The PDK used here is IHP SG13G2 with a modified .lib file: the timing, capacitance and power values were changed, while the .lef, .gds and wire RC files are unchanged. All results below are for the modified .lib, and differ from what the original PDK gives.

`config.mk`:
```
export PLATFORM = ihp-sg13g2
export DESIGN_NAME = muldiv_hilo_ctrl
export DESIGN_NICKNAME = d
export VERILOG_FILES = /design/src/rtl/muldiv_hilo_ctrl.sv
export SDC_FILE = /design/constraint.sdc
export NUM_CORES = 1
export LEC_CHECK = 0
export BUFFER_PORTS_ARGS = -buffer_cell sg13g2_buf_2
export CORE_MARGIN = 20
export CORE_UTILIZATION = 35
export DETAILED_ROUTE_END_ITERATION = 7
export GPL_TIMING_DRIVEN = 0
export LIB_FILES = /design/modified/sg13g2_stdcell_typ_1p20V_25C.lib
export PLACE_DENSITY = 0.61
export SLEW_MARGIN = 25
export SYNTH_ARGS = -nofsm -noshare
export SYNTH_HDL_FRONTEND = slang
export SYNTH_SLANG_ARGS = --single-unit
```
`constraint.sdc`:
```
create_clock -name clk -period 3.1 [get_ports clk]
set_input_delay 0 -clock clk [delete_from_list [all_inputs] [get_ports clk]]
set_output_delay 0 -clock clk [all_outputs]
set_load 0.1 [all_outputs]
```
`src/rtl/muldiv_hilo_ctrl.sv`:
```
// muldiv_hilo_ctrl
//   Sequencer for the shared multiplier/divider and owner of the HI/LO
//   registers. Issues MULT/MULTU/DIV/DIVU to the Mult/Div units, holds their
//   operands stable, runs the validIn/validOut handshake, commits results to
//   HI/LO, serves MTHI/MTLO/MFHI/MFLO and stalls the core while an operation
//   is in flight.
//
// Parameters
//   WIDTH    datapath width of operands, HI and LO
//   TIMEOUT  cycles to wait for validOut before aborting (4..255)
//
// Ports
//   clk, reset_n                     clock (rising edge), async active-low reset
//   op_valid, op, srca, srcb, flush  core request (op encoding below) and abort
//   op_ready, stall, rd_data         handshake back to the core, MFHI/MFLO data
//   unit_a, unit_b                   latched operands shared by both units
//   mul_valid_in, mul_sign           Mult issue strobe (held) and signedness
//   mul_valid_out, mul_hi, mul_lo    Mult completion pulse and result
//   div_valid_in, div_sign           Div issue strobe (held) and signedness
//   div_valid_out, div_hi, div_lo    Div completion pulse, remainder, quotient
//   hi, lo                           architectural HI/LO registers
//   busy                             an operation is in flight
//   timeout_err                      sticky, set when a unit never answered
module muldiv_hilo_ctrl #(
  parameter int WIDTH   = 32,
  parameter int TIMEOUT = 64
) (
  input  logic             clk,
  input  logic             reset_n,
  input  logic             op_valid,
  input  logic [2:0]       op,
  input  logic [WIDTH-1:0] srca,
  input  logic [WIDTH-1:0] srcb,
  input  logic             flush,
  output logic             op_ready,
  output logic             stall,
  output logic [WIDTH-1:0] rd_data,
  output logic [WIDTH-1:0] unit_a,
  output logic [WIDTH-1:0] unit_b,
  output logic             mul_valid_in,
  output logic             mul_sign,
  input  logic             mul_valid_out,
  input  logic [WIDTH-1:0] mul_hi,
  input  logic [WIDTH-1:0] mul_lo,
  output logic             div_valid_in,
  output logic             div_sign,
  input  logic             div_valid_out,
  input  logic [WIDTH-1:0] div_hi,
  input  logic [WIDTH-1:0] div_lo,
  output logic [WIDTH-1:0] hi,
  output logic [WIDTH-1:0] lo,
  output logic             busy,
  output logic             timeout_err
);

  typedef enum logic [1:0] {
    IDLE     = 2'd0,
    MUL_WAIT = 2'd1,
    DIV_WAIT = 2'd2
  } state_t;

  localparam logic [2:0] OP_MULT  = 3'b000;
  localparam logic [2:0] OP_MULTU = 3'b001;
  localparam logic [2:0] OP_DIV   = 3'b010;
  localparam logic [2:0] OP_DIVU  = 3'b011;
  localparam logic [2:0] OP_MTHI  = 3'b100;
  localparam logic [2:0] OP_MTLO  = 3'b101;
  localparam logic [2:0] OP_MFHI  = 3'b110;
  localparam logic [2:0] OP_MFLO  = 3'b111;

  // Last wait-counter value before the unit is declared dead.
  localparam logic [7:0] CNT_LAST = 8'(TIMEOUT - 1);

  state_t           state_q;
  logic [7:0]       cnt_q;
  logic [WIDTH-1:0] hi_q, lo_q;
  logic [WIDTH-1:0] unit_a_q, unit_b_q;
  logic             mul_vin_q, div_vin_q;
  logic             mul_sign_q, div_sign_q;
  logic             terr_q;

  logic             accept_d;
  logic             cnt_last_d;
  logic [7:0]       cnt_d;

  // Ops are only taken in IDLE; a flush in the same cycle cancels the request.
  assign accept_d   = (state_q == IDLE) && op_valid && !flush;
  assign cnt_last_d = (cnt_q == CNT_LAST);
  assign cnt_d      = cnt_q + 8'd1;

  assign op_ready = accept_d;
  assign stall    = op_valid && !accept_d;

  // MFHI/MFLO return the pre-edge register value; anything else reads as 0.
  always_comb begin
    rd_data = '0;
    if (op_valid) begin
      if (op == OP_MFHI)      rd_data = hi_q;
      else if (op == OP_MFLO) rd_data = lo_q;
    end
  end

  always_ff @(posedge clk or negedge reset_n) begin
    if (!reset_n) begin
      state_q    <= IDLE;
      cnt_q      <= '0;
      hi_q       <= '0;
      lo_q       <= '0;
      unit_a_q   <= '0;
      unit_b_q   <= '0;
      mul_vin_q  <= 1'b0;
      div_vin_q  <= 1'b0;
      mul_sign_q <= 1'b0;
      div_sign_q <= 1'b0;
      terr_q     <= 1'b0;
    end else begin
      case (state_q)
        IDLE: begin
          if (accept_d) begin
            case (op)
              OP_MULT, OP_MULTU: begin
                unit_a_q   <= srca;
                unit_b_q   <= srcb;
                mul_sign_q <= (op == OP_MULT);
                mul_vin_q  <= 1'b1;
                cnt_q      <= '0;
                state_q    <= MUL_WAIT;
              end
              OP_DIV, OP_DIVU: begin
                // Divide by zero is resolved here without engaging the unit.
                if (srcb == '0) begin
                  hi_q <= srca;
                  lo_q <= '1;
                end else begin
                  unit_a_q   <= srca;
                  unit_b_q   <= srcb;
                  div_sign_q <= (op == OP_DIV);
                  div_vin_q  <= 1'b1;
                  cnt_q      <= '0;
                  state_q    <= DIV_WAIT;
                end
              end
              OP_MTHI: hi_q <= srca;
              OP_MTLO: lo_q <= srca;
              default: ;
            endcase
          end
        end

        // Flush outranks a same-cycle completion; completion outranks timeout.
        MUL_WAIT: begin
          if (flush) begin
            mul_vin_q <= 1'b0;
            state_q   <= IDLE;
          end else if (mul_valid_out) begin
            hi_q      <= mul_hi;
            lo_q      <= mul_lo;
            mul_vin_q <= 1'b0;
            state_q   <= IDLE;
          end else if (cnt_last_d) begin
            mul_vin_q <= 1'b0;
            terr_q    <= 1'b1;
            state_q   <= IDLE;
          end else begin
            cnt_q <= cnt_d;
          end
        end

        DIV_WAIT: begin
          if (flush) begin
            div_vin_q <= 1'b0;
            state_q   <= IDLE;
          end else if (div_valid_out) begin
            hi_q      <= div_hi;
            lo_q      <= div_lo;
            div_vin_q <= 1'b0;
            state_q   <= IDLE;
          end else if (cnt_last_d) begin
            div_vin_q <= 1'b0;
            terr_q    <= 1'b1;
            state_q   <= IDLE;
          end else begin
            cnt_q <= cnt_d;
          end
        end

        default: begin
          mul_vin_q <= 1'b0;
          div_vin_q <= 1'b0;
          state_q   <= IDLE;
        end
      endcase
    end
  end

  assign unit_a       = unit_a_q;
  assign unit_b       = unit_b_q;
  assign mul_valid_in = mul_vin_q;
  assign mul_sign     = mul_sign_q;
  assign div_valid_in = div_vin_q;
  assign div_sign     = div_sign_q;
  assign hi           = hi_q;
  assign lo           = lo_q;
  assign busy         = (state_q != IDLE);
  assign timeout_err  = terr_q;

endmodule

```
`ihp-sg13g2_excerpts/config.mk`:
```
# Some lines of ihp-sg13g2/config.mk
# The design's config.mk overrides what is set with ?=.
export DONT_USE_CELLS += \
sg13g2_lgcp_1 \
sg13g2_sighold \
sg13g2_slgcp_1 \
sg13g2_dfrbp_2
export CORE_MARGIN ?= 17.5
export PLACE_DENSITY ?= 0.65
export MIN_ROUTING_LAYER    ?= Metal2
export MAX_ROUTING_LAYER    ?= Metal5
```
`ihp-sg13g2_excerpts/tech.lef`:
```
# Some lines of ihp-sg13g2/lef/sg13g2_tech.lef
LAYER Metal1
  TYPE ROUTING ;
  DIRECTION HORIZONTAL ;
  PITCH 0.42 ;
  WIDTH 0.16 ;
END Metal1
LAYER Metal2
  TYPE ROUTING ;
  DIRECTION VERTICAL ;
  PITCH 0.48 ;
  WIDTH 0.20 ;
END Metal2
LAYER Metal3
  TYPE ROUTING ;
  DIRECTION HORIZONTAL ;
  PITCH 0.42 ;
  WIDTH 0.20 ;
END Metal3
LAYER Metal4
  TYPE ROUTING ;
  DIRECTION VERTICAL ;
  PITCH 0.48 ;
  WIDTH 0.20 ;
END Metal4
LAYER Metal5
  TYPE ROUTING ;
  DIRECTION HORIZONTAL ;
  PITCH 0.42 ;
  WIDTH 0.20 ;
END Metal5
# Some lines of ihp-sg13g2/lef/sg13g2_stdcell.lef
SITE CoreSite
  CLASS CORE ;
  SIZE 0.48 BY 3.78 ;
END CoreSite
```
`ihp-sg13g2_excerpts/setRC.tcl`:
```
# Some lines of ihp-sg13g2/setRC.tcl
# Resistance in kohm and capacitance in pF, per um of wire. Final timing uses extracted values instead.
set_layer_rc -layer Metal2 -resistance 2.53519E-03 -capacitance 1.69121E-04
set_layer_rc -layer Metal3 -resistance 1.54329E-03 -capacitance 1.82832E-04
set_layer_rc -layer Metal4 -resistance 6.31424E-04 -capacitance 1.66454E-04
set_layer_rc -layer Metal5 -resistance 6.84051E-04 -capacitance 8.57431E-05
set_wire_rc -signal -resistance 2.07259E-03 -capacitance 1.73072E-04
set_wire_rc -clock -resistance 2.48603E-03 -capacitance 1.44812E-04
```
`ihp-sg13g2_excerpts/modified/cells.lib`:
```
/* modified .lib: these are not the original PDK's values */
/* An excerpt, not the whole library; the values are the modified ones that the flow read. Cells:
   for some kinds of gate, the type with the most instances after synthesis (run 1). Some cells of
   the worst setup path after layout (run 1) are included. Delay tables are given for some arcs of
   that path, cut to the rows and columns near its slews and loads. Further tables are examples,
   with their first few index points only. Everything else is left out. */
/* /design/modified/sg13g2_stdcell_typ_1p20V_25C.lib (modified) */
library (sg13g2_stdcell_typ_1p20V_25C) {
  delay_model : table_lookup;
  capacitive_load_unit (1,pf);
  leakage_power_unit : "1pW";
  time_unit : "1ns";
  voltage_unit : "1V";
  nom_voltage : 1.2;
  power_lut_template (POWER_7x7ds1) {
    variable_1 : input_transition_time;
    variable_2 : total_output_net_capacitance;
  }
  lu_table_template (TIMING_DELAY_7x7ds1) {
    variable_1 : input_net_transition;
    variable_2 : total_output_net_capacitance;
  }
  power_lut_template (passive_POWER_7x1ds1) {
    variable_1 : input_transition_time;
  }
  cell (sg13g2_a21oi_1) {
    area : 9.072;
    cell_leakage_power : 116.767;
    pin (Y) {
      direction : "output";
      function : "!((A1*A2)+B1)";
      timing () {
        related_pin : "A1";
        timing_sense : negative_unate;
        timing_type : combinational;
        cell_rise (TIMING_DELAY_7x7ds1) {
          index_1 ("0.0186, 0.0966");
          index_2 ("0.001, 0.0234");
          values ( \
            "0.0558231, 0.212657", \
            "0.0864509, 0.251283" \
          );
        }
      }
    }
    pin (A1) {
      direction : "input";
      capacitance : 0.00319476;
    }
    pin (A2) {
      direction : "input";
      capacitance : 0.00323246;
    }
    pin (B1) {
      direction : "input";
      capacitance : 0.00305099;
    }
  }
  cell (sg13g2_and4_1) {
    area : 14.5152;
    cell_leakage_power : 241.535;
    pin (X) {
      direction : "output";
      function : "(A*B*C*D)";
      timing () {
        related_pin : "A";
        timing_sense : positive_unate;
        timing_type : combinational;
        cell_rise (TIMING_DELAY_7x7ds1) {
          index_1 ("0.0186, 0.0966, 0.174");
          index_2 ("0.001, 0.0234");
          values ( \
            "0.142229, 0.245812", \
            "0.179825, 0.284266", \
            "0.210531, 0.316119" \
          );
        }
      }
    }
    pin (A) {
      direction : "input";
      capacitance : 0.00218019;
    }
    pin (B) {
      direction : "input";
      capacitance : 0.00229613;
    }
    pin (C) {
      direction : "input";
      capacitance : 0.00229189;
    }
    pin (D) {
      direction : "input";
      capacitance : 0.00229922;
    }
  }
  cell (sg13g2_buf_1) {
    area : 7.2576;
    cell_leakage_power : 182.023;
    pin (X) {
      direction : "output";
      function : "A";
      timing () {
        related_pin : "A";
        timing_sense : positive_unate;
        timing_type : combinational;
        cell_rise (TIMING_DELAY_7x7ds1) {
          index_1 ("0.0966, 0.174, 0.3294");
          index_2 ("0.039, 0.0648, 0.108");
          values ( \
            "0.329816, 0.45262, 0.658391", \
            "0.366527, 0.489537, 0.695033", \
            "0.420978, 0.543433, 0.748688" \
          );
        }
      }
    }
    pin (A) {
      direction : "input";
      capacitance : 0.00212759;
    }
  }
  cell (sg13g2_dfrbpq_1) {
    area : 48.9888;
    cell_leakage_power : 464.57;
    pin (Q) {
      direction : "output";
      function : "IQ";
      timing () {
        related_pin : "CLK";
        timing_sense : non_unate;
        timing_type : rising_edge;
        cell_fall (TIMING_DELAY_7x7ds1) {
          index_1 ("0.0186, 0.0966");
          index_2 ("0.001, 0.0234, 0.039");
          values ( \
            "0.212913, 0.288583, 0.336349", \
            "0.264814, 0.340657, 0.388612" \
          );
        }
      }
    }
    pin (CLK) {
      direction : "input";
      capacitance : 0.00232653;
      internal_power () {
        rise_power (passive_POWER_7x1ds1) {
          index_1 ("0.0186, 0.0966, 0.174");
          values ( \
            "0.0111573, 0.0107671, 0.0107938" \
          );
        }
      }
    }
    pin (D) {
      direction : "input";
      capacitance : 0.00119248;
    }
    pin (RESET_B) {
      direction : "input";
      capacitance : 0.00427279;
    }
    ff (IQ,IQN) {
      clear : "RESET_B'";
      clocked_on : "CLK";
      next_state : "D";
    }
  }
  cell (sg13g2_inv_1) {
    area : 5.4432;
    cell_leakage_power : 72.4537;
    pin (Y) {
      direction : "output";
      function : "!(A)";
      timing () {
        related_pin : "A";
        timing_sense : negative_unate;
        timing_type : combinational;
        cell_rise (TIMING_DELAY_7x7ds1) {
          index_1 ("0.0186, 0.0966");
          index_2 ("0.001, 0.0234, 0.039");
          values ( \
            "0.0390729, 0.161304, 0.24346", \
            "0.0756835, 0.24202, 0.32745" \
          );
        }
      }
    }
    pin (A) {
      direction : "input";
      capacitance : 0.00361299;
    }
  }
  cell (sg13g2_mux2_1) {
    area : 18.144;
    cell_leakage_power : 347.338;
    pin (X) {
      direction : "output";
      function : "(!S*A0)+(S*A1)";
      timing () {
        related_pin : "A1";
        timing_sense : positive_unate;
        timing_type : combinational;
        cell_rise (TIMING_DELAY_7x7ds1) {
          index_1 ("0.0186, 0.0966");
          index_2 ("0.001, 0.0234");
          values ( \
            "0.090992, 0.181034", \
            "0.131462, 0.223517" \
          );
        }
      }
      internal_power () {
        related_pin : "S";
        rise_power (POWER_7x7ds1) {
          index_1 ("0.0186, 0.0966");
          index_2 ("0.001, 0.0234, 0.039");
          values ( \
            "0.0108921, 0.0113488, 0.0113818", \
            "0.0107825, 0.0112161, 0.0112862" \
          );
        }
      }
    }
    pin (A0) {
      direction : "input";
      capacitance : 0.00333666;
    }
    pin (A1) {
      direction : "input";
      capacitance : 0.00346153;
    }
    pin (S) {
      direction : "input";
      capacitance : 0.00606037;
    }
  }
  cell (sg13g2_nand2b_1) {
    area : 9.072;
    cell_leakage_power : 135.049;
    pin (Y) {
      direction : "output";
      function : "!(!A_N*B)";
      timing () {
        related_pin : "A_N";
        timing_sense : positive_unate;
        timing_type : combinational;
        cell_rise (TIMING_DELAY_7x7ds1) {
          index_1 ("0.0186, 0.0966, 0.174");
          index_2 ("0.001, 0.0234, 0.039");
          values ( \
            "0.105742, 0.238653, 0.327001", \
            "0.173445, 0.307515, 0.396242", \
            "0.216144, 0.35144, 0.440027" \
          );
        }
      }
    }
    pin (A_N) {
      direction : "input";
      capacitance : 0.00235429;
    }
    pin (B) {
      direction : "input";
      capacitance : 0.00317664;
    }
  }
  cell (sg13g2_nor2_1) {
    area : 7.2576;
    pin (Y) {
      direction : "output";
      function : "!(A+B)";
      timing () {
        related_pin : "A";
        timing_sense : negative_unate;
        timing_type : combinational;
        cell_fall (TIMING_DELAY_7x7ds1) {
          index_1 ("0.174, 0.3294, 0.6408");
          index_2 ("0.001, 0.0234");
          values ( \
            "0.107751, 0.257005", \
            "0.140439, 0.343521", \
            "0.18456, 0.470744" \
          );
        }
      }
    }
    pin (A) {
      direction : "input";
      capacitance : 0.00252376;
    }
    pin (B) {
      direction : "input";
      capacitance : 0.00242282;
    }
  }
  cell (sg13g2_nor3_1) {
    area : 9.072;
    cell_leakage_power : 113.15;
    pin (Y) {
      direction : "output";
      function : "!(A+B+C)";
      internal_power () {
        related_pin : "C";
        rise_power (POWER_7x7ds1) {
          index_1 ("0.0186, 0.0966, 0.174");
          index_2 ("0.001, 0.0234");
          values ( \
            "0.00317145, 0.00352031", \
            "0.00302733, 0.00329127", \
            "0.00315306, 0.00323173" \
          );
        }
      }
    }
    pin (A) {
      direction : "input";
      capacitance : 0.00249911;
    }
    pin (B) {
      direction : "input";
      capacitance : 0.00250848;
    }
    pin (C) {
      direction : "input";
      capacitance : 0.00240597;
    }
  }
  cell (sg13g2_o21ai_1) {
    area : 9.072;
    cell_leakage_power : 157.034;
    pin (Y) {
      direction : "output";
      function : "!((A1+A2)*B1)";
      timing () {
        related_pin : "A1";
        timing_sense : negative_unate;
        timing_type : combinational;
        cell_rise (TIMING_DELAY_7x7ds1) {
          index_1 ("0.0186, 0.0966");
          index_2 ("0.001, 0.0234, 0.039");
          values ( \
            "0.0735256, 0.24599, 0.364082", \
            "0.104883, 0.281635, 0.400039" \
          );
        }
      }
    }
    pin (A1) {
      direction : "input";
      capacitance : 0.00421444;
    }
    pin (A2) {
      direction : "input";
      capacitance : 0.00417575;
    }
    pin (B1) {
      direction : "input";
      capacitance : 0.00401204;
    }
  }
  cell (sg13g2_or2_1) {
    area : 9.072;
    cell_leakage_power : 124.087;
    pin (X) {
      direction : "output";
      function : "(A+B)";
      timing () {
        related_pin : "B";
        timing_sense : positive_unate;
        timing_type : combinational;
        cell_rise (TIMING_DELAY_7x7ds1) {
          index_1 ("0.0966, 0.174");
          index_2 ("0.001, 0.0234");
          values ( \
            "0.108819, 0.192386", \
            "0.135819, 0.220447" \
          );
        }
      }
    }
    pin (A) {
      direction : "input";
      capacitance : 0.00209844;
    }
    pin (B) {
      direction : "input";
      capacitance : 0.00195255;
    }
  }
  cell (sg13g2_xor2_1) {
    area : 14.5152;
    cell_leakage_power : 258.744;
    pin (X) {
      direction : "output";
      function : "(A^B)";
      timing () {
        related_pin : "A";
        timing_sense : non_unate;
        timing_type : combinational;
        cell_rise (TIMING_DELAY_7x7ds1) {
          index_1 ("0.0186, 0.0966");
          index_2 ("0.001, 0.0234, 0.039");
          values ( \
            "0.10512, 0.341294, 0.503049", \
            "0.156338, 0.400543, 0.562824" \
          );
        }
      }
    }
    pin (A) {
      direction : "input";
      capacitance : 0.00591763;
    }
    pin (B) {
      direction : "input";
      capacitance : 0.00528968;
    }
  }
}
```
Results with the modified .lib:
# Word level (Yosys, flattened, before mapping)

Index checks and enable logic that the tools add are counted.

Input port bits: 201
Output and inout bits: 168
Register bits: 143

Mux-type cells: 59
Add/sub/neg operators: 1
Bitwise gates (word level): 3
Reduce and logical (&&, ||, !) cells: 24
Equality and inequality tests: 28

Operator list:

| cell                | number |
|---|---|
| $mux 32             | 17 |
| $pmux 32 s2         | 4 |
| $pmux 32 s3         | 2 |
| $mux 8              | 7 |
| $logic_not 32->1    | 1 |
| $pmux 8 s3          | 1 |
| $reduce_and 8->1    | 3 |
| $ne 2x2->1 const B  | 9 |
| $pmux 8 s2          | 1 |
| $mux 1              | 15 |
| $mux 2              | 7 |
| $eq 3x3->1 const B  | 4 |
| $reduce_and 4->1    | 3 |
| $reduce_and 5->1    | 2 |
| $ne 3x1->1 const B  | 3 |
| $add 8x1->8 const B | 1 |
| $eq 8x6->1 const B  | 1 |
| $ne 4x4->1 const B  | 2 |
| $eq 3x2->1 const B  | 2 |
| $ne 3x3->1 const B  | 2 |
| $pmux 1 s3          | 2 |
| $pmux 2 s3          | 1 |
| $reduce_and 3->1    | 2 |
| $reduce_bool 2->1   | 3 |
| 13 further kinds    | 20 |

# Depth between registers and ports, before layout

Gate-level depths: netlist (run 1).

Depth after elaboration: 5
Depth in mapped cells: 9
Mapped depth without buffers: 6

# Worst setup path before layout (run 1)

Ideal clock, no wire load.

Kind: reg-to-reg
Start point: register state_q[0]
End point: register unit_a_q[0], in the netlist unit_a[0]
Arrival time: 2.219 ns
Setup slack: 0.700 ns
Stages on the path, launching flop included: 10
Period minus slack after synthesis: 2.400 ns
Cell sequence: dfrbpq_1 > buf_2 > nor2_2 > inv_2 > or2_1 > buf_1 > nor3_2 > buf_16 > buf_16 > mux2_1

Longest elaborated chain between the ends: 4

Ends and longest elaborated chain:

| what                            | RTL line | text |
|---|---|---|
| start: declaration              | 74       | `state_t state_q;` |
| start signal: assignment        | 105      | `state_q <= IDLE;` |
| start signal: assignment        | 127      | `state_q <= MUL_WAIT;` |
| start signal: assignment        | 140      | `state_q <= DIV_WAIT;` |
| $logic_not 2->1 *               | 87, 117  |  |
| $logic_and 1x1->1 (2 in series) | 87       | `assign accept_d = (state_q == IDLE) && op_valid && !flush;` |
| $reduce_and 4->1 (no line) *    | --       |  |
| end signal: assignment          | 122      | `unit_a_q <= srca;` |
| end signal: assignment          | 135      | `unit_a_q <= srca;` |
| end: declaration                | 77       | `logic [WIDTH-1:0] unit_a_q, unit_b_q;` |

Every way passes the cells marked *; elsewhere a longest branch is shown, timed or not.
A chain may end at the register's enable or synchronous reset.

# Final worst setup path (run 1)

Start point: register state_q[1]
End point: register lo_q[1], in the netlist lo[1]

Longest elaborated chain between the ends: 5

Ends and longest elaborated chain:

| what                            | RTL line | text |
|---|---|---|
| $logic_not 2->1                 | 87, 117  |  |
| $logic_and 1x1->1 (2 in series) | 87       |  |
| $ne 2x2->1 (no line)            | --       |  |
| $reduce_and 8->1 (no line)      | --       |  |
| end signal: assignment          | 144      | `OP_MTLO: lo_q <= srca;` |
| end signal: assignment          | 157      | `lo_q <= mul_lo;` |
| end signal: assignment          | 175      | `lo_q <= div_lo;` |
| end: declaration                | 76       | `logic [WIDTH-1:0] hi_q, lo_q;` |

Several ways; a longest one is shown, not always the timed one.

# Cells and area after synthesis (run 1), for the excerpt's cell types

Instances and area:

| cell type        | number | area of all instances (sq um) |
|---|---|---|
| mux2_1           | 159    | 2,884.9 |
| dfrbpq_1         | 143    | 7,005.4 |
| nor3_1           | 130    | 1,179.4 |
| nor2_1           | 100    | 725.8 |
| o21ai_1          | 46     | 417.3 |
| buf_1            | 44     | 319.3 |
| nand2b_1         | 37     | 335.7 |
| or2_1            | 37     | 335.7 |
| a21oi_1          | 36     | 326.6 |
| inv_1            | 6      | 32.7 |
| and4_1           | 3      | 43.5 |
| xor2_1           | 1      | 14.5 |
| other types (22) | 177    | 2,353.8 |
| all cells        | 919    | 15,974.5 |

# Worst setup path after layout (run 1), arc by arc

Extracted parasitics: loads include the wires, and delays are computed at the effective capacitance, not at the whole load.

Kind: reg-to-reg
Launch clock arrival: 0.6797 ns

Arc by arc:

| cell type     | arc      | edges        | wire delay to the input (ns) | slew at the input (ns) | output load (pF) | cell delay (ns) | output arrival (ns) |
|---|---|---|---|---|---|---|---|
| dfrbpq_1      | CLK to Q | rise to fall | 0.0000                       | 0.0508                 | 0.0041           | 0.2448          | 0.9245 |
| buf_4         | A to X   | fall to fall | 0.0000                       | 0.0314                 | 0.0348           | 0.1572          | 1.0818 |
| inv_1         | A to Y   | fall to rise | 0.0001                       | 0.0686                 | 0.0289           | 0.2424          | 1.3244 |
| buf_1         | A to X   | rise to rise | 0.0007                       | 0.2385                 | 0.0409           | 0.3979          | 1.7230 |
| buf_1         | A to X   | rise to rise | 0.0003                       | 0.2947                 | 0.0584           | 0.5002          | 2.2236 |
| nor2_1        | A to Y   | rise to fall | 0.0005                       | 0.4150                 | 0.0033           | 0.1755          | 2.3996 |
| nor3_1        | B to Y   | fall to rise | 0.0000                       | 0.1312                 | 0.0031           | 0.1989          | 2.5985 |
| or2_1         | B to X   | rise to rise | 0.0000                       | 0.1471                 | 0.0037           | 0.1366          | 2.7351 |
| dlygate4sd3_1 | A to X   | rise to rise | 0.0000                       | 0.0384                 | 0.0048           | 0.6304          | 3.3656 |
| mux2_1        | A1 to X  | rise to rise | 0.0000                       | 0.0700                 | 0.0015           | 0.1197          | 3.4854 |

Arrival time: 3.4854 ns
Data required time: 3.6231 ns
Setup slack: 0.1377 ns

Results with the modified .lib:
==> results of run 1 <==
-- critical path, delay by kind of cell (launching register included) --
| kind | cells | cell delay, ps |
|---|---|---|
| buffers and inverters | 5 | 1930 |
| flip-flops | 1 | 240 |
| multiplexers | 1 | 120 |
| AND/OR/NAND/NOR | 3 | 520 |
-- layout make-up --
cell class / instances / area (µm²) / area share (%)
Inverter: 7 / 41.7 / 0.167
Multi-Input combinational cell: 682 / 7690 / 30.7
Buffer: 87 / 1250 / 4.99
Clock buffer: 64 / 1640 / 6.56
Sequential cell: 143 / 7010 / 28.0
Timing Repair Buffer: 662 / 7400 / 29.6
-- cell families (layout without fill, tap and decap cells) --
kind of cell / Yosys count / after routing / share of synthesized area (%)
xor+xnor: 1 / 1 / 0.0909
mux: 163 / 163 / 18.6
buf+inv: 94 / 820 / 8.04
compound gates: 127 / 127 / 7.85
simple gates: 391 / 391 / 21.6
flops: 143 / 143 / 43.9
-- routing by layer --
layer	wire length, µm	vias up	part of all wire [%]
Metal5	20	-	0.032
Metal4	3590	3	5.7
Metal3	27800	452	44
Metal2	31700	4892	50
Metal1	-	4783	-
-- path summary, 6_finish.rpt --
check                            startpoint          end
worst min register to register  timeout_err  timeout_err
worst max-delay path             state_q[1]        lo[1]
max in group asynchronous           reset_n        hi[6]
worst max register to register   state_q[1]        lo[1]
worst min-delay path                  op[2]     mul_sign
min in group asynchronous           reset_n   unit_b[18]
-- synthesized netlist by cell type (all sizes together) (2+ instances only) --
| library cell | number |
|---|---|
| nand2 | 12 |
| nor2 | 101 |
| nor4 | 10 |
| mux2 | 163 |
| nand3b | 4 |
| inv | 7 |
| nand4 | 5 |
| nand2b | 37 |
| a21oi | 36 |
| nand3 | 8 |
| a22oi | 34 |
| o21ai | 46 |
| and3 | 2 |
| a21o | 10 |
| dfrbpq | 143 |
| or2 | 37 |
| and4 | 3 |
| or3 | 2 |
| nor3 | 132 |
| buf | 87 |
| nor2b | 37 |
-- per-stage QoR --
| stage | total power (W) | setup slack (ps) | hold WS [ps] |
|---|---|---|---|
| 3_3_place_gp | 0.00648 | -274 | 288 |
| 6_report | 0.00920 | 138 | 204 |
| 4_1_cts | 0.00919 | 0.212 | 168 |
| 3_5_place_dp | 0.00651 | -767 | 295 |
| 5_1_grt | 0.00945 | 2.18 | 199 |
| 2_1_floorplan | 0.00571 | 700 | 134 |
-- timing repair --
| item | 4_1_cts | 5_1_grt |
|---|---|---|
| hold endpoints to repair | 143 | 0 |
| endpoints found under the setup margin | 65 | 88 |
| hold buffers | 201 | 0 |
| cloned | 0 | 0 |
| setup buffers | 0 | 1 |
| gates resized for setup | 18 | 25 |
| pin swaps | 0 | 2 |
-- report_power, final --
part	switching [W]	total (W)	internal, W
sequential	0.000258	0.00341	0.00315
clock	0.000698	0.00252	0.00182
combinational	0.00228	0.00328	0.000998
total	0.00324	0.00920	0.00596
-- sequential cells by signal, summed over array words and instances, names as in the netlist, 2 cells and up --
name,count
unit_b,32
unit_a,32
lo,32
state_q,2
hi,32
cnt_q,8
==> impl_metrics.tcl, run 1 <==
set metrics [dict create \
    grt_use_metal4_pct 0.784 \
    gp_congestion 0.603 \
    grt_pass1_wl_um 89500 \
    ys_seq_elements 143 \
    failed_checks "fanout limit" \
    grt_pass1_vias 10400 \
    fin_nets 1833 \
    die_h_um 254 \
    drt-total-wl_um 63100 \
    synth_nets 1120 \
    hold_depth 4 \
    cp_max_fo 8 \
    layout_commonest_cell "buf_2" \
    worst_setup_path_end_kind "register" \
    cts.clk_slew.worst_paths_ps 50 \
    critPathArrivalTime_ps 3490 \
    cts-root-buf "buf_8" \
    start_kind "register" \
    grt_max_degree 17 \
    yosys.area.top_type "dfrbpq_1" \
    cts_sinks 143 \
    viasPerCell 6.16 \
    wl_per_cell_um 38.4 \
    n_fill_cell 2343 \
    power_density_nw_per_um2 368 \
    hold_viol 0 \
    num_vias 10100 \
    setup_violations 0 \
    synthTopCellsByArea "dfrbpq_1 44%, mux2_1 18%, nor3_1 7.4%" \
    synthesis.area_um2 16000 \
    dr.pass1.iters 4 \
    stdcell_count 1645 \
    h-tree-depth 5 \
    finClkSkew_ps 7.60 \
    worstMarginPinSlew_ps 632 \
    synth_cells 919 \
    crit_required_ps 3620 \
    maxSlewViolCount 0 \
    clk_latency_ps 680 \
    overflow 0 \
    period_needed_ps 2960 \
    syn2layout_area_growth_pct 56.6 \
    ant_nets 0 \
    grtUsagemetal2_pct 31.0 \
    r2r_cells 9 \
    yosysTopAreaCellShare_pct 43.9 \
    std_cell_rows 55 \
    start_util_pct 36.1 \
    cpPeakStageDelay_ps 630 \
    grt_use_metal3_pct 19.9 \
    clock_path_buffers 3 \
    hpwl_um 47700 \
    cap_violations 0 \
    yosysSeqAreaShare_pct 43.9 \
    timing.fmax_mhz 338 \
    post-route-util_pct 56.5 \
    n_antenna_cell 0 \
    status "complete, but fails checks" \
    ir_worst_vdd_mv 6.94 \
    antenna_found_initial 0 \
    cts_made_buffers 49 \
    hold_class "in -> reg" \
    io_buffers 363 \
    rsz0062_at_grt "no" \
    crit_slowest_cell "dlygate4sd3_1" \
    final_cell_mix "426 x buf_2, 201 x dlygate4sd3_1, 159 x mux2_1" \
    dp_cells 1379 \
    syn_area_per_cell_um2 17.4 \
    io_pins 369 \
    rrSetupSlack_ps 140 \
    critPathMostFrequentCell "buf_1" \
    drc 0 \
    crit_type "reg -> reg" \
    grt_usage_pct 12.6 \
    taps 0 \
    yosysWarnings 1 \
    fin_crit_sh_pct 95.6 \
    tritoncts "built" \
    synth_ff_type "dfrbpq_1" \
    die_w_um 254 \
    busiest_layer "Metal2" \
    die_area_um2 64300 \
    relSlewSlack_pct 74.8 \
    final_area_um2 25000 \
    path_cells "buf_4 -> inv_1 -> buf_1 -> buf_1 -> nor2_1 -> nor3_1 -> or2_1 -> dlygate4sd3_1 -> mux2_1" \
    yosysUniqueCellTypes 34 \
    finalSetupTns_ps 0 \
    final_layout_size_suffix_gt1_share_pct 31.3 \
    first_iter_violations 777 \
    drv_fanout 1 \
    dpl_cell_area_um2 20000 \
    p_leak_nw 2080 \
    core_um2 44300 \
]
(Power assumes the default switching activity.)
==> inputs of run 2 (changes only) <==
- CORE_UTILIZATION: 35 -> 56
- PLACE_DENSITY: 0.61 -> 0.91
Results with the modified .lib:
==> run 2 against run 1 <==
The run ends with fanout limit, setup timing unresolved. Critical path type is now in -> reg. Worst hold slack improved by 58 ps. Sequential power grew 2%. Largest cell class unchanged. Non-clock buffer count grew 4. Critical endpoint is now lo[4]. Clock power is 2% higher. Largest power group unchanged.
==> impl_metrics.tcl, run 2 (synthesized netlist as in run 1, its figures left out) <==
set metrics [dict create \
    first_iter_violations 1860 \
    n_antenna_cell 0 \
    worst_setup_path_end_kind "register" \
    rrSetupSlack_ps -50 \
    drt-total-wl_um 77700 \
    dr_wl_metal4_um 15700 \
    multi_input_area_um2 7700 \
    finalSetupTns_ps -225 \
    die_h_um 209 \
    hold_class "in -> reg" \
    die_area_um2 43600 \
    timing.fmax_mhz 305 \
    hpwl_um 43000 \
    cts-root-buf "buf_8" \
    r2r-end "lo[4]" \
    ir_worst_vdd_mv 14.4 \
    relSlewSlack_pct 72.5 \
    std_cell_rows 43 \
    r2r_cells 10 \
    viasPerCell 7.65 \
    whs_ps 262 \
    power_density_nw_per_um2 378 \
    finClkSkew_ps 18.5 \
    setup_violations 8 \
    critPathArrivalTime_ps 3810 \
    min-delay-start "srcb[9]" \
    grt_usage_pct 21.6 \
    failed_checks "fanout limit, setup timing" \
    stdcell_count 1649 \
    reg2reg_from "state_q[1]" \
    tritoncts "built" \
    gp_congestion 0.654 \
    cts_sinks 143 \
    final_layout_size_suffix_gt1_share_pct 31.5 \
    cts.clk_slew.worst_paths_ps 50 \
    overflow 0 \
    worstMarginPinSlew_ps 689 \
    io_buffers 363 \
    routed-wl-metal3_um 30000 \
    start_kind "primary input" \
    die_w_um 209 \
    core_um2 27400 \
    cts_made_buffers 49 \
    finalWorstSetupSlack_ps -175 \
    antenna_found_initial 0 \
    period_needed_ps 3280 \
    wl_per_cell_um 47.1 \
    fin_crit_sh_pct 106 \
    fin_total_pwr_w 0.00949 \
    crit_type "in -> reg" \
    clk_latency_ps 700 \
    io_pins 369 \
    ant_nets 0 \
    start_util_pct 58.3 \
    dp_cells 1378 \
    syn2layout_area_growth_pct 57.2 \
    n_fill_cell 582 \
    startpoint "op[1]" \
    num_vias 12600 \
    hold_viol 0 \
    grt_pass1_wl_um 103000 \
    h-tree-depth 5 \
    dr.pass1.iters 6 \
    ff_latch_area_um2 7010 \
    drc 0 \
    grt_max_degree 17 \
    crit_required_ps 3630 \
    drv_fanout 1 \
    hold_depth 3 \
    hold_end "unit_b[9]" \
    p_leak_nw 680 \
    fin_nets 1837 \
    maxSlewViolCount 0 \
    status "complete, but fails checks" \
    rsz0062_at_grt "yes" \
    cap_violations 0 \
    grt_pass1_vias 11500 \
    taps 0 \
    cp_max_fo 8 \
    layout_commonest_cell "buf_2" \
    wl_metal2_um 31100 \
    final_cell_mix "430 x buf_2, 204 x dlygate4sd3_1, 159 x mux2_1" \
    clock_path_buffers 3 \
]
[run 2: cell types whose count changed in the layout (fill, tap and decap cells not counted), sizes merged]
cell         change
buf              +1
dlygate4sd3      +3
[run 2: layout make-up]
| cell class | instances | share of cell area [%] |
|---|---|---|
| repair buffers | 667 | 29.7 |
| plain buffers | 86 | 4.96 |
| multi-input cells | 682 | 30.7 |
| inverters | 7 | 0.181 |
| flip-flops and latches | 143 | 27.9 |
| clock buffers | 64 | 6.53 |
[run 2: worst max-delay path, cell delays in order]
cell and delay, ps:
dlygate4sd3_1 660, buf_8 200, nand3b_1 260, buf_2 270, buf_2 260, buf_2 240, buf_1 310, nor3_2 270
nor3_1 210, or2_1 210, dlygate4sd3_1 730, mux2_1 180
[run 2: what timing repair did]
item / 4_1_cts / 5_1_grt
gates resized for setup: 16 / 33
hold buffers: 204 / 0
setup buffers: 0 / 4
endpoints found under the setup margin: 86 / 128
cloned: 0 / 0
pin swaps: 0 / 3
endpoints found under the hold margin: 141 / 0
[run 2: worst max-delay path by stage]
stage                     slack (ps)  cells after the start    endpoint
after floorplan                  700                      9   unit_a[0]
after global placement           -10                      1  unit_a[28]
after detailed placement        -800                     11  unit_b[26]
after CTS                         40                     10      hi[24]
after global routing            -140                     12       lo[4]
final                           -180                     12       lo[4]
[run 2: power breakdown]
part / internal, W / total [W] / switching, W
sequential: 0.00315 / 0.00349 / 0.000346
clock: 0.00182 / 0.00257 / 0.000750
combinational: 0.00101 / 0.00343 / 0.00242
total: 0.00597 / 0.00949 / 0.00351
[run 2: stage by stage]
| stage | util, % | setup WS [ps] | cell area (µm²) |
|---|---|---|---|
| finish | 91.7 | -175 | 25100 |
| global route | 91.7 | -136 | 25100 |
| CTS | 91.2 | 42.8 | 25000 |
| detailed placement | 72.9 | -804 | 20000 |
| global placement | 70.4 | -12.3 | 19300 |
| floorplan | - | 700 | 16000 |
[run 2: routing by layer]
layer   global-route usage, %  vias up  share of wire [%]
Metal5                 0.0236        -                1.2
Metal2                   51.2     5945                 40
Metal3                   30.1     1693                 39
Metal4                   8.39      187                 20
Metal1                      -     4794                  -
==> inputs of run 3 (changes only) <==
- CORE_MARGIN: 20 -> default
- SKIP_CTS_REPAIR_TIMING: default -> 1
Results with the modified .lib:
==> run 3 against run 2 <==
Clock power barely moved. Die area shrank 4.7%. Count of clock-buffer cells in the layout unchanged. The flow still finishes with violations (fanout limit, setup timing). Non-clock buffer count down 8. Routed wire length is 9.6% lower. Global-route usage is 5.5 points lower.
==> impl_metrics.tcl, run 3 (synthesized netlist as in run 1, its figures left out) <==
set metrics [dict create \
    hpwl_um 41200 \
    min-delay-start "mul_lo[2]" \
    ff_latch_area_um2 7010 \
    grt_max_degree 17 \
    critPathMostFrequentCell "buf_1" \
    grt_pass1_vias 9329 \
    num_vias 12000 \
    std_cell_rows 44 \
    final_layout_size_suffix_gt1_share_pct 30.5 \
    die_h_um 204 \
    tritoncts "built" \
    dr_wl_metal4_um 11400 \
    cp_num_buf_inv 6 \
    clk_latency_ps 710 \
    finalSetupTns_ps -5880 \
    cp_max_fo 8 \
    die_area_um2 41600 \
    antenna_found_initial 0 \
    layout_commonest_cell "buf_2" \
    taps 0 \
    grt_pass1_wl_um 74300 \
    clock_path_buffers 3 \
    die_w_um 204 \
    fin_nets 1829 \
    cts.clk_slew.worst_paths_ps 50 \
    status "complete, but fails checks" \
    n_antenna_cell 0 \
    overflow 0 \
    finalWorstSetupSlack_ps -236 \
    crit_slowest_cell "inv_1" \
    maxSlewViolCount 0 \
    hold_viol 0 \
    failed_checks "fanout limit, setup timing" \
    drt-total-wl_um 70200 \
    drv_fanout 1 \
    ir_worst_vdd_mv 4.87 \
    cts_made_buffers 49 \
    path_cells "buf_2 -> buf_2 -> buf_1 -> inv_1 -> buf_1 -> buf_1 -> nor3_1 -> or2_1 -> mux2_1" \
    crit_type "reg -> reg" \
    p_leak_nw 742 \
    worst_setup_path_end_kind "register" \
    critical_path.top_delay_family "buffers and inverters" \
    start_util_pct 57.0 \
    multi_input_area_um2 7690 \
    io_pins 369 \
    final_cell_mix "418 x buf_2, 199 x dlygate4sd3_1, 159 x mux2_1" \
    setup_violations 82 \
    startpoint "state_q[0]" \
    gp_congestion 0.619 \
    viasPerCell 7.30 \
    hold_class "in -> reg" \
    fin_crit_sh_pct 108 \
    cts_sinks 143 \
    crit_required_ps 3610 \
    power_density_nw_per_um2 376 \
    dr.pass1.iters 5 \
    io_buffers 363 \
    timing.fmax_mhz 300 \
    cpPeakStageDelay_ps 540 \
    routed-wl-metal3_um 29000 \
    start_kind "register" \
    cap_violations 0 \
    h-tree-depth 5 \
    n_fill_cell 652 \
    core_um2 28000 \
    reg2reg_from "state_q[0]" \
    drc 0 \
    critPathArrivalTime_ps 3840 \
    wl_per_cell_um 42.8 \
    worstMarginPinSlew_ps 651 \
    finClkSkew_ps 15.6 \
    wl_metal2_um 29300 \
    grt_usage_pct 16.1 \
    ant_nets 0 \
    period_needed_ps 3340 \
    relSlewSlack_pct 74.0 \
    syn2layout_area_growth_pct 56.0 \
    cts-root-buf "buf_8" \
    pre_cts_ws_ps -871 \
    first_iter_violations 1408 \
]
run 3: changes by cell type in the layout (fill, tap and decap cells not counted), moves of 3 or more:
cell / previous run / this run
buf_4: 7 / 4
buf_1: 108 / 121
buf_2: 430 / 418
dlygate4sd3_1: 204 / 199
run 3: layout make-up:
| class | count | share of cell area, % |
|---|---|---|
| sequential | 143 | 28.1 |
| clock buffer | 64 | 6.58 |
| timing repair buffer | 658 | 29.3 |
| buffer | 87 | 4.99 |
| inverter | 7 | 0.160 |
| multi-input combinational | 682 | 30.8 |
run 3: stage by stage:
step | std cells | hold slack [ps] | total power (W) | utilization (%) | area, µm²
final | 1641 | 46.5 | 0.00938 | 88.9 | 24900
after global placement | 1282 | 293 | 0.00642 | 68.8 | 19300
after global routing | 1641 | -15.6 | 0.00951 | 88.9 | 24900
after CTS | 1442 | -418 | 0.00893 | 77.1 | 21600
after detailed placement | 1378 | 297 | 0.00649 | 71.3 | 20000
after floorplan | 919 | 134 | 0.00571 | - | 16000
run 3: metal layers:
metal	vias up	track usage, %	share of wire [%]
Metal1	4777	-	-
Metal2	5685	38.0	42
Metal3	1428	26.5	41
Metal4	86	1.15	16
Metal5	-	0	0.72
run 3: path summary, 6_finish.rpt:
| check | depth (start not counted) | end | slack, ps |
|---|---|---|---|
| max | 9 | lo[14] | -240 |
| min | 5 | lo[2] | 50 |
| max reg2reg | 9 | lo[14] | -240 |
| min reg2reg | 1 | timeout_err | 410 |
| max in group asynchronous | 4 | hi[16] | 1940 |
| min in group asynchronous | 3 | lo[31] | 340 |
run 3: power by group:
group / internal [W] / switching, W
sequential: 0.00315 / 0.000324
clock: 0.00182 / 0.000718
combinational: 0.000996 / 0.00237
total: 0.00596 / 0.00341
run 3: worst min-delay path, delay by kind of cell:
kind,cells,cell delay [ps]
mux,1,140
buf+inv,1,130
simple gates,3,410
